[src/rtl/game_pkg.sv]
// Shared state codes and default timing constants for the game-flow controller.
package game_pkg;

    typedef enum logic [3:0] {
        ST_INIT     = 4'b0000,
        ST_START    = 4'b0001,
        ST_PLAY     = 4'b0010,
        ST_PAUSE    = 4'b0100,
        ST_BOMB     = 4'b0110,
        ST_SUCCESS  = 4'b1000,
        ST_GAMEOVER = 4'b1001,
        ST_INVULN   = 4'b1010
    } game_state_e;

    localparam int DEF_SPLASH_CYC = 20_000_000;
    localparam int DEF_INVULN_CYC = 20_000_000;
    localparam int DEF_BOMB_CYC   = 40_000_000;

    // States in which the game logic runs and pickups are accepted.
    function automatic logic is_active(input game_state_e s);
        return (s == ST_PLAY) || (s == ST_INVULN) || (s == ST_BOMB);
    endfunction

endpackage

[src/rtl/game_timer.sv]
// Down-counter for the timed states: load has priority, enable decrements, stops at zero.
module game_timer #(
    parameter int               TMR_W   = 32,
    parameter logic [TMR_W-1:0] RST_VAL = '0
) (
    input  logic             clk,
    input  logic             rst_n,
    input  logic             load,
    input  logic [TMR_W-1:0] load_val,
    input  logic             en,
    output logic [TMR_W-1:0] cnt,
    output logic             zero
);

    logic [TMR_W-1:0] cnt_q;
    logic [TMR_W-1:0] cnt_d;

    always_comb begin
        cnt_d = cnt_q;
        if (load) begin
            cnt_d = load_val;
        end else if (en && (cnt_q != '0)) begin
            cnt_d = cnt_q - 1'b1;
        end
    end

    always_ff @(posedge clk or negedge rst_n) begin
        if (!rst_n) begin
            cnt_q <= RST_VAL;
        end else begin
            cnt_q <= cnt_d;
        end
    end

    assign cnt  = cnt_q;
    assign zero = (cnt_q == '0);

endmodule

[src/rtl/game_flow_ctrl.sv]
// Game-flow controller: splash, start, play, success/gameover with life/bomb counters.
// Optional pause support is enabled by defining GAME_PAUSE_EN.
module game_flow_ctrl
    import game_pkg::*;
#(
    parameter int LIFE_W     = 4,
    parameter int BOMB_W     = 4,
    parameter int LIFE_INIT  = 3,
    parameter int BOMB_INIT  = 3,
    parameter int LIFE_MAX   = 9,
    parameter int BOMB_MAX   = 9,
    parameter int TMR_W      = 32,
    parameter int SPLASH_CYC = DEF_SPLASH_CYC,
    parameter int INVULN_CYC = DEF_INVULN_CYC,
    parameter int BOMB_CYC   = DEF_BOMB_CYC
) (
    input  logic              clk,
    input  logic              hard_reset_n,
    input  logic              enter,
    input  logic              bomb,
    input  logic              collision,
    input  logic              die,
    input  logic              life_pickup,
    input  logic              bomb_pickup,
    input  logic              pause,
    output logic [LIFE_W-1:0] num_life,
    output logic [BOMB_W-1:0] num_bomb,
    output logic [3:0]        game_state,
    output logic              game_en,
    output logic              game_reset,
    output logic              invuln
);

    game_state_e       state_q, state_d;
    logic [LIFE_W-1:0] life_q, life_d;
    logic [BOMB_W-1:0] bombs_q, bombs_d;
    logic              game_en_q, game_en_d;
    logic              game_reset_q, game_reset_d;
    logic              invuln_q, invuln_d;
    logic              enter_prev_q, bomb_prev_q;

    logic              enter_edge, bomb_edge, pause_go;
    logic              tmr_load, tmr_en, tmr_zero;
    logic [TMR_W-1:0]  tmr_load_val, tmr_cnt;
    logic              life_dec, bomb_dec, pickups_ok, reload;

    assign enter_edge = enter & ~enter_prev_q;
    assign bomb_edge  = bomb & ~bomb_prev_q;

`ifdef GAME_PAUSE_EN
    game_state_e ret_q, ret_d;
    logic        pause_prev_q;
    logic        pause_edge;

    assign pause_edge = pause & ~pause_prev_q;
    assign pause_go   = pause_edge & is_active(state_q);
`else
    logic unused_pause;
    assign unused_pause = pause;
    assign pause_go     = 1'b0;
`endif

    // The timer freezes on the cycle a pause is taken so it resumes intact.
    assign tmr_en = ((state_q == ST_INIT) || (state_q == ST_INVULN) || (state_q == ST_BOMB))
                    && !pause_go;

    game_timer #(
        .TMR_W   (TMR_W),
        .RST_VAL (TMR_W'(SPLASH_CYC - 1))
    ) u_timer (
        .clk      (clk),
        .rst_n    (hard_reset_n),
        .load     (tmr_load),
        .load_val (tmr_load_val),
        .en       (tmr_en),
        .cnt      (tmr_cnt),
        .zero     (tmr_zero)
    );

    always_comb begin
        state_d      = state_q;
        game_reset_d = 1'b0;
        tmr_load     = 1'b0;
        tmr_load_val = '0;
        life_dec     = 1'b0;
        bomb_dec     = 1'b0;
        reload       = 1'b0;
        pickups_ok   = is_active(state_q);
`ifdef GAME_PAUSE_EN
        ret_d        = ret_q;
`endif
        if (pause_go) begin
`ifdef GAME_PAUSE_EN
            ret_d   = state_q;
            state_d = ST_PAUSE;
`endif
        end else begin
            case (state_q)
                ST_INIT: begin
                    if (tmr_zero) state_d = ST_START;
                end
                ST_START: begin
                    if (enter_edge) begin
                        state_d      = ST_PLAY;
                        game_reset_d = 1'b1;
                    end
                end
                ST_PLAY: begin
                    if (die) begin
                        state_d = ST_SUCCESS;
                    end else if (collision) begin
                        life_dec = 1'b1;
                        // A same-cycle life pickup cancels the hit, so the player survives.
                        if ((life_q <= LIFE_W'(1)) && !life_pickup) begin
                            state_d = ST_GAMEOVER;
                        end else begin
                            state_d      = ST_INVULN;
                            tmr_load     = 1'b1;
                            tmr_load_val = TMR_W'(INVULN_CYC - 1);
                        end
                    end else if (bomb_edge && (bombs_q != '0)) begin
                        bomb_dec     = 1'b1;
                        state_d      = ST_BOMB;
                        tmr_load     = 1'b1;
                        tmr_load_val = TMR_W'(BOMB_CYC - 1);
                    end
                end
                ST_INVULN: begin
                    if (die) begin
                        state_d = ST_SUCCESS;
                    end else if (bomb_edge && (bombs_q != '0)) begin
                        bomb_dec     = 1'b1;
                        state_d      = ST_BOMB;
                        tmr_load     = 1'b1;
                        tmr_load_val = TMR_W'(BOMB_CYC - 1);
                    end else if (tmr_zero) begin
                        state_d = ST_PLAY;
                    end
                end
                ST_BOMB: begin
                    if (die) begin
                        state_d = ST_SUCCESS;
                    end else if (tmr_zero) begin
                        state_d = ST_PLAY;
                    end
                end
                ST_SUCCESS, ST_GAMEOVER: begin
                    if (enter_edge) begin
                        state_d      = ST_INIT;
                        reload       = 1'b1;
                        game_reset_d = 1'b1;
                        tmr_load     = 1'b1;
                        tmr_load_val = TMR_W'(SPLASH_CYC - 1);
                    end
                end
`ifdef GAME_PAUSE_EN
                ST_PAUSE: begin
                    if (pause_edge) state_d = ret_q;
                end
`endif
                default: state_d = ST_INIT;
            endcase
        end

        life_d  = life_q;
        bombs_d = bombs_q;
        if (reload) begin
            life_d  = LIFE_W'(LIFE_INIT);
            bombs_d = BOMB_W'(BOMB_INIT);
        end else begin
            if (pickups_ok && life_pickup && !life_dec) begin
                if (life_q < LIFE_W'(LIFE_MAX)) life_d = life_q + 1'b1;
            end else if (life_dec && !(pickups_ok && life_pickup) && (life_q != '0)) begin
                life_d = life_q - 1'b1;
            end
            if (pickups_ok && bomb_pickup && !bomb_dec) begin
                if (bombs_q < BOMB_W'(BOMB_MAX)) bombs_d = bombs_q + 1'b1;
            end else if (bomb_dec && !(pickups_ok && bomb_pickup) && (bombs_q != '0)) begin
                bombs_d = bombs_q - 1'b1;
            end
        end

        game_en_d = is_active(state_d);
        invuln_d  = (state_d == ST_INVULN) || (state_d == ST_BOMB);
    end

    always_ff @(posedge clk or negedge hard_reset_n) begin
        if (!hard_reset_n) begin
            state_q      <= ST_INIT;
            life_q       <= LIFE_W'(LIFE_INIT);
            bombs_q      <= BOMB_W'(BOMB_INIT);
            game_en_q    <= 1'b0;
            game_reset_q <= 1'b0;
            invuln_q     <= 1'b0;
            enter_prev_q <= 1'b0;
            bomb_prev_q  <= 1'b0;
`ifdef GAME_PAUSE_EN
            ret_q        <= ST_PLAY;
            pause_prev_q <= 1'b0;
`endif
        end else begin
            state_q      <= state_d;
            life_q       <= life_d;
            bombs_q      <= bombs_d;
            game_en_q    <= game_en_d;
            game_reset_q <= game_reset_d;
            invuln_q     <= invuln_d;
            enter_prev_q <= enter;
            bomb_prev_q  <= bomb;
`ifdef GAME_PAUSE_EN
            ret_q        <= ret_d;
            pause_prev_q <= pause;
`endif
        end
    end

    assign num_life   = life_q;
    assign num_bomb   = bombs_q;
    assign game_state = state_q;
    assign game_en    = game_en_q;
    assign game_reset = game_reset_q;
    assign invuln     = invuln_q;

endmodule
[config.mk]
export PLATFORM = asap7
export DESIGN_NAME = game_flow_ctrl
export DESIGN_NICKNAME = d
export VERILOG_FILES = /design/src/rtl/game_pkg.sv /design/src/rtl/game_timer.sv /design/src/rtl/game_flow_ctrl.sv
export SDC_FILE = /design/constraint.sdc
export NUM_CORES = 1
export LEC_CHECK = 0
export BUFFER_PORTS_ARGS = -buffer_cell BUFx2_ASAP7_75t_R
export CORE_MARGIN = 1
export CORE_UTILIZATION = 61
export CORNER = TC
export DETAILED_ROUTE_END_ITERATION = 10
export PLACE_DENSITY = 0.82
export SLEW_MARGIN = 0
export SYNTH_ARGS = -nofsm -noshare
export SYNTH_HDL_FRONTEND = slang
export SYNTH_SLANG_ARGS = --single-unit
[constraint.sdc]
# times in ps, capacitances in fF
create_clock -name clk -period 360 [get_ports clk]
set_input_delay 54 -clock clk [delete_from_list [all_inputs] [get_ports clk]]
set_output_delay 54 -clock clk [all_outputs]
set_load 5 [all_outputs]
* Word level (Yosys, flattened, before mapping)
Index checks and enable logic that the tools add are counted.
Word-level totals: logic and storage cells 111, output and inout port bits 15, bits in registers 49
Cells by class: reduce and logical (&&, ||, !) cells 35, add/sub/neg operators 5, bitwise operators 4, magnitude comparators 3, eq/ne operators 11, mux-type cells 44
Operators with widths (count):
- $mux 32 | 4
- $pmux 32 s3 | 1
- $mux 4 | 18
- $mux 26 | 2
- $mux 25 | 2
- $logic_not 32->1 | 1
- $reduce_bool 32->1 | 1
- $sub 32x1->32 const B | 1
- $pmux 4 s6 | 1
- $eq 4x4->1 const B | 4
- $mux 1 | 13
- $logic_and 1x1->1 | 11
- $add 4x1->4 const B | 2
- $eq 4x2->1 const B | 2
- $eq 4x3->1 const B | 2
- $lt 4x4->1 const B | 2
- $reduce_bool 4->1 | 2
- $sub 4x1->4 const B | 2
- $logic_or 1x1->1 | 7
- $ne 3x1->1 const B | 2
- $reduce_bool 3->1 | 2
- $logic_not 1->1 | 5
- $eq 4x1->1 const B | 1
- $le 4x1->1 const B | 1
- 10 further kinds | 13

* Longest topological paths before layout
Gate-level depths: netlist of run 1.
depth after elaboration 12, gate-level depth with buffers 9

* Hierarchy
A second synthesis of run 1 with hierarchy kept.
Unflattened totals: cells, all modules 411, area, all modules 55.244 um2
Modules (own cells, without submodules):
- game_timer | times used 1, area each 36.435 um2, cells an instance 266
- game_flow_ctrl | times used 1, area each 18.808 um2, cells an instance 145

* Worst setup path before layout of run 1
No wires, ideal clock.
path type reg-to-reg, start register bombs_q[1] (netlist: num_bomb[1]), end register bombs_q[2] (netlist: num_bomb[2]), cell stages (with the launch flop) 9, path slack 30.9 ps, clock period less this slack 329.1 ps, buffers on the path 1, required time 332.1 ps, arrival 301.1 ps, library setup time 27.9 ps, path through DFFASRHQNx1 > AND4x1 > OR4x1 > OA211x2 > BUFx6f > FAx1 > XNOR2x1 > NAND2x1 > OAI22x1
Between the ends: word-level cells in the longest chain between the ends 10, elaborated cells on any way between the ends 21
Ends and longest elaborated chain:
- start: declaration | line game_flow_ctrl.sv:36 | logic [BOMB_W-1:0] bombs_q, bombs_d;
- start signal: assignment | line game_flow_ctrl.sv:191 | bombs_q <= BOMB_W'(BOMB_INIT);
- start signal: assignment | line game_flow_ctrl.sv:204 | bombs_q <= bombs_d;
- $reduce_bool 4->1 | line game_flow_ctrl.sv:121, game_flow_ctrl.sv:131, game_flow_ctrl.sv:178
- $logic_and 1x1->1 | line game_flow_ctrl.sv:121, game_flow_ctrl.sv:131
- $mux 1 | line game_flow_ctrl.sv:121, game_flow_ctrl.sv:131
- $mux 1 | line game_flow_ctrl.sv:111 | end else if (collision) begin
- $mux 1 | line game_flow_ctrl.sv:109 | if (die) begin
- $pmux 1 s2 | line game_flow_ctrl.sv:98 | case (state_q)
- $logic_not 1->1 or $logic_and 1x1->1 (tied branches) | line game_flow_ctrl.sv:176, game_flow_ctrl.sv:178
- $logic_and 1x1->1 (on tied branches) | line game_flow_ctrl.sv:176, game_flow_ctrl.sv:178
- $ne 3x1->1 (no line), or another cell as far along
- $reduce_and 2->1 (no line) or $mux 4 (tied branches)
Parallel ways exist; a longest one is shown, timed or not. The select of a mux whose other input is x is not followed. A chain may end at the register's enable or synchronous reset.

* Worst setup path in the final report of run 1
start register u_timer.cnt_q[15] (netlist: u_timer.cnt[15]), end register u_timer.cnt_q[0] (netlist: u_timer.cnt[0])
Between the ends: word-level cells in the longest chain between the ends 3
Ends and longest elaborated chain:
- start: declaration | line game_timer.sv:15 | logic [TMR_W-1:0] cnt_q;
- start signal: assignment | line game_timer.sv:31 | cnt_q <= cnt_d;
- $reduce_bool 32->1 | line game_timer.sv:22 | end else if (en && (cnt_q != '0)) begin
- $logic_and 1x1->1 | line game_timer.sv:22
- $reduce_bool 2->1 (no line)
Every way passes these cells.

==> flow_summary.json, run 1 <==
{
  "diodes": 0,
  "post-place-cells": 436,
  "setup_viol": 0,
  "synth_warnings": 1,
  "row_count": 31,
  "post_cts_resized": 0,
  "placed_cell_area_um2": 50.3,
  "ir_drop_mv": 2.90,
  "grt_max_degree": 36,
  "yosys_register_bits": 48,
  "grt_first_pass_wirelength_um": 1350,
  "cts_setup_buffers": 0,
  "clk_latency_ps": 57,
  "maxCapViolCount": 0,
  "max-clock-path-buffers": 2,
  "synth_area_leader_cell": "DFFASRHQNx1",
  "wl_per_cell_um": 1.85,
  "hold_class": "in2reg",
  "cts_made_buffers": 5,
  "worst_slack_ps": 19.5,
  "synth_common_cells": "DFFASRHQNx1 (48), AND3x1 (31), AND4x1 (25), NAND2x1 (21), INVx1 (20)",
  "clock-sinks": 48,
  "antenna_left": 0,
  "yosysMostFrequentCell": "DFFASRHQNx1",
  "grt_pass1_vias": 2999,
  "p_per_area_nw_per_um2": 11400,
  "gr-total-overflow": 0,
  "portBuffers": 22,
  "cts_tree": "built",
  "rsz0062_at_grt": "false",
  "drive_above_1_share_pct": 30.7,
  "clk_pin_slew_worst_paths_ps": 44,
  "layout_min_cycle_time_ps": 340,
  "die_w_um": 10.6,
  "post-place-ws_ps": 29.3,
  "netSwitchingPower_mw": 0.237,
  "critPathLaunchType": "flop",
  "synth_top_cells_by_area": "DFFASRHQNx1 (40%), AND3x1 (6.0%), XNOR2x2 (5.7%)",
  "drc_errors": 0,
  "hold_viol_final": 0,
  "slew_headroom_pct": 42.7,
  "yosys.area.top_type_share_pct": 40.2,
  "path_max_fanout": 24,
  "p_comb_share_pct": 46.9,
  "p_leak_nw": 38.9,
  "routed_wl_um": 825,
  "endpoint_kind": "flop",
  "core_area_um2": 71.4,
  "max_freq_mhz": 2940,
  "dieArea_um2": 113,
  "nets": 393,
  "root_buffer": "BUFx2",
  "synth_cell_types": 40,
  "num-fill-cells": 385,
  "worst_slew_pin_slew_ps": 183,
  "swShare_pct": 40.8,
  "seqPwrFrac_pct": 39.5,
  "cts_max_level": 2,
  "fin_crit_sh_pct": 94.6,
  "syn_inst": 308,
  "finalInstanceArea_um2": 51.2,
  "worstSetupPathType": "reg2reg",
  "area_growth_pct": 13.2,
  "grt_use_total_pct": 9.23,
  "fin_skew_ps": 6.52,
  "p_int_mw": 0.344,
  "status": "finished, final reports clean",
  "clockPowerShare_pct": 13.6,
  "die_h_um": 10.6,
  "initial_core_util_pct": 63.3,
  "synthFlopType": "DFFASRHQNx1",
  "io_pins": 24,
  "tns_ps": 0,
  "dr.pass1.iters": 3,
  "required_ps": 398,
  "via_per_inst": 7.15,
  "async_flop_share_pct": 100,
  "routabilityCongestion": 0.546,
  "drv_slew": 0,
  "synth.avg_cell_area_um2": 0.147,
  "final_cells": 446,
  "post-dp-hpwl_um": 594,
  "ys_seq_area_share_pct": 40.2,
  "netlist_area_um2": 45.2,
  "hold_buffers": 2,
  "arrival_ps": 378,
  "via_count": 3190,
  "first_iter_violations": 94
}
routing by layer:
metal / vias up / GRT usage, % / wire, um
M7: - / 0 / 0
M1: 1192 / - / -
M4: 24 / 2.32 / 72
M6: 0 / 0 / 0
M3: 195 / 19.9 / 439
M5: 0 / 2.27 / 21
M2: 1779 / 20.3 / 292
power by group through the flow:
stage / logic, mW / clock network [mW] / registers, mW
after global placement: 0.266 / 0 / 0.232
after global routing: 0.284 / 0.0837 / 0.232
after CTS: 0.272 / 0.0800 / 0.229
after floorplan: 0.223 / 0 / 0.234
after detailed placement: 0.271 / 0 / 0.234
final: 0.273 / 0.0788 / 0.230
worst max-delay path: stages, from the launching register on:
cell and delay [ps]:
DFFASRHQNx1 81, AND4x1 44, AND4x1 51, NAND3x1 16, BUFx3 38, NAND2x1 35
XNOR2x2 42, NAND2x1 10
through the flow:
step	utilization, %	power [mW]	hold slack [ps]
2_1_floorplan	-	0.457	27.3
3_3_place_gp	70.5	0.498	60.8
3_5_place_dp	70.5	0.505	61.0
4_1_cts	71.7	0.581	7.02
5_1_grt	71.7	0.600	4.78
6_report	71.7	0.581	8.15
logic make-up (layout without fill, tap and decap cells):
group	count (synthesis)	after routing	synth area share, %
and+or+nand+nor	142	142	31.8
AOI/OAI and AO/OA	49	49	11.9
DFF	48	48	40.2
buffers and inverters	40	69	5.87
xor gates and xnor gates	27	27	9.64
adders and majority gates	1	1	0.451
other	1	48	0.0967
cell usage in the layout (no fill, tap or decap), types with 16 or more instances in the layout:
cell type / instances
AND3x1: 31
TIEHIx1: 48
INVx1: 20
NAND2x1: 21
AND4x1: 25
DFFASRHQNx1: 48
XNOR2x2: 16
AO21x1: 19
BUFx2: 30
area by class of cell:
cell class / instances / area [um^2] / share of cell area [%]
Clock inverter: 1 / 0.0875 / 0.171
Tie cell: 48 / 2.10 / 4.10
Sequential cell: 48 / 18.2 / 35.5
Clock buffer: 7 / 0.612 / 1.20
Tap cell: 62 / 1.81 / 3.53
Multi-Input combinational cell: 219 / 24.3 / 47.5
Timing Repair Buffer: 38 / 2.97 / 5.81
Inverter: 23 / 1.09 / 2.14
sequential cells by signal, summed over array words and instances, names as in the netlist:
signal / flops
bomb_prev_q: 1
enter_prev_q: 1
game_reset: 1
game_state: 4
invuln: 1
num_bomb: 4
num_life: 4
u_timer.cnt: 32
final timing paths:
check | start | end | slack (ps) | cells past startpoint
hold reg to reg | u_timer.cnt[31]$_DFFE_PN0P_ | u_timer.cnt[31]$_DFFE_PN0P_ | 67 | 2
setup reg to reg | u_timer.cnt[15]$_DFFE_PN0P_ | u_timer.cnt[0]$_DFFE_PN1P_ | 20 | 7
max in group asynchronous | hard_reset_n | game_reset$_DFF_PN0_ | 236 | 2
hold / removal | bomb | bomb_prev_q$_DFF_PN0_ | 8 | 2
setup / recovery | u_timer.cnt[15]$_DFFE_PN0P_ | u_timer.cnt[0]$_DFFE_PN1P_ | 20 | 7
min in group asynchronous | hard_reset_n | u_timer.cnt[18]$_DFFE_PN0P_ | 23 | 1
Note: power is estimated with default switching activity, not from simulation.
==> run 2, diff against run 1 <==
CORE_UTILIZATION = 62   (was 61)
PLACE_DENSITY = 0.83   (was 0.82)
SYNTH_HIERARCHICAL = 1   (was unset)
SYNTH_MINIMUM_KEEP_SIZE = 0   (was unset)
==> flow_summary.json, run 2 <==
{
  "worstSetupPathType": "reg2reg",
  "endpoint_kind": "flop",
  "core_area_um2": 85.8,
  "clk_pin_slew_worst_paths_ps": 46,
  "rsz0062_at_grt": "true",
  "critPathLaunchType": "flop",
  "routabilityCongestion": 0.591,
  "syn_inst": 403,
  "drv_slew": 0,
  "grt_first_pass_wirelength_um": 1780,
  "cts_made_buffers": 5,
  "netlist_area_um2": 54.9,
  "via_per_inst": 7.35,
  "fin_skew_ps": 7.84,
  "path_max_fanout": 9,
  "io_pins": 24,
  "maxCapViolCount": 0,
  "wl_per_cell_um": 1.83,
  "final_cell_mix": "DFFASRHQNx1 (48), TIEHIx1 (48), INVx1 (45)",
  "initial_core_util_pct": 64.0,
  "arrival_ps": 417,
  "hold_class": "in2reg",
  "die_h_um": 11.4,
  "post-dp-hpwl_um": 800,
  "dr.pass1.iters": 4,
  "setup_viol": 0,
  "portBuffers": 22,
  "ir_drop_mv": 3.28,
  "root_buffer": "BUFx2",
  "route.m3.wl_um": 586,
  "row_count": 34,
  "via_count": 4310,
  "grt_pass1_vias": 3903,
  "required_ps": 420,
  "first_iter_violations": 93,
  "fin_crit_sh_pct": 99.4,
  "largest_reg_flops": 32,
  "antenna_left": 0,
  "drc_errors": 0,
  "max-clock-path-buffers": 2,
  "synth.avg_cell_area_um2": 0.136,
  "grt_max_degree": 40,
  "p_per_area_nw_per_um2": 7620,
  "area_growth_pct": 17.6,
  "slew_headroom_pct": 70.2,
  "cts_tree": "built",
  "hold_viol_final": 0,
  "status": "finished, final reports clean",
  "gr-total-overflow": 0,
  "dieArea_um2": 130,
  "grt_use_total_pct": 9.98,
  "synth_warnings": 33,
  "die_w_um": 11.4,
  "power_mw": 0.492,
  "layout_min_cycle_time_ps": 358,
  "diodes": 0,
  "max_freq_mhz": 2800,
  "drive_above_1_share_pct": 34.7,
  "tns_ps": 0,
  "wl_m2_um": 368,
  "cts_max_level": 2,
  "routed-wl-m4_um": 104,
  "p_leak_nw": 54.8,
  "worst_slew_pin_slew_ps": 95.2,
  "nets": 527,
  "clock-sinks": 48,
  "routed_wl_um": 1070,
  "clk_latency_ps": 61
}
## run 2: per-stage QoR
| stage | utilization, % | cells | setup WS (ps) | hold slack, ps | area [um^2] |
|---|---|---|---|---|---|
| 3_3_place_gp | 73.1 | 567 | 8.45 | 60.7 | 62.7 |
| 3_5_place_dp | 73.1 | 567 | 6.60 | 60.7 | 62.7 |
| 2_1_floorplan | - | 459 | -24.6 | 27.3 | 57.6 |
| 5_1_grt | 75.3 | 586 | -2.50 | 3.85 | 64.6 |
| 6_report | 75.3 | 586 | 2.29 | 8.47 | 64.6 |
| 4_1_cts | 74.2 | 579 | 0.277 | 1.92 | 63.6 |
## run 2: routing by layer
layer | share of wire, % | vias up | track usage (%)
M4 | 9.7 | 12 | 1.92
M3 | 55 | 282 | 22.4
M5 | 1.2 | 0 | 1.62
M6 | 0 | 0 | 0
M1 | - | 1637 | -
M2 | 34 | 2379 | 22.2
M7 | 0 | - | 0
## run 2: final timing paths
path,cells after the start,end,slack [ps],start
worst max-delay path,10,u_timer/cnt[3]$_DFFE_PN1P_,2,num_life[3]$_DFFE_PN0P_
worst min-delay path,2,enter_prev_q$_DFF_PN0_,8,enter
worst max register to register,10,u_timer/cnt[3]$_DFFE_PN1P_,2,num_life[3]$_DFFE_PN0P_
worst min register to register,1,u_timer/cnt[25]$_DFFE_PN0P_,76,u_timer/cnt[25]$_DFFE_PN0P_
max in group asynchronous,3,num_life[0]$_DFFE_PN1P_,240,hard_reset_n
min in group asynchronous,2,u_timer/cnt[15]$_DFFE_PN0P_,14,hard_reset_n
## run 2: where the power goes
part	internal [mW]	leakage, nW	switching [mW]
clock network	0.0189	0.674	0.0566
registers	0.168	7.91	0.0386
logic	0.109	46.2	0.100
total	0.296	54.8	0.195
## run 2: final cells by class
type	count	area [um^2]
clock buffer	5	0.365
fill	475	21.2
multi-input combinational	277	31.9
timing repair buffer	72	6.62
clock inverter	3	0.277
sequential	48	18.2
inverter	54	2.64
tap	68	1.98
tie	59	2.58
## run 2: what timing repair did
action	CTS	global route
pin swaps	0	2
endpoints found under the setup margin	3	10
setup buffers	1	6
resized for setup	0	8
hold buffers	3	1
cloned	0	0
endpoints found under the hold margin	10	1
## run 2: worst max-delay path: stages, from the launching register on
cell and delay [ps]:
DFFASRHQNx1 78, INVx2 17, OR4x1 44, AO21x1 29
OR2x6 30, INVx4 8, NAND2x1 8, AO31x2 33
BUFx6f 27, OR4x2 44, OA211x2 36
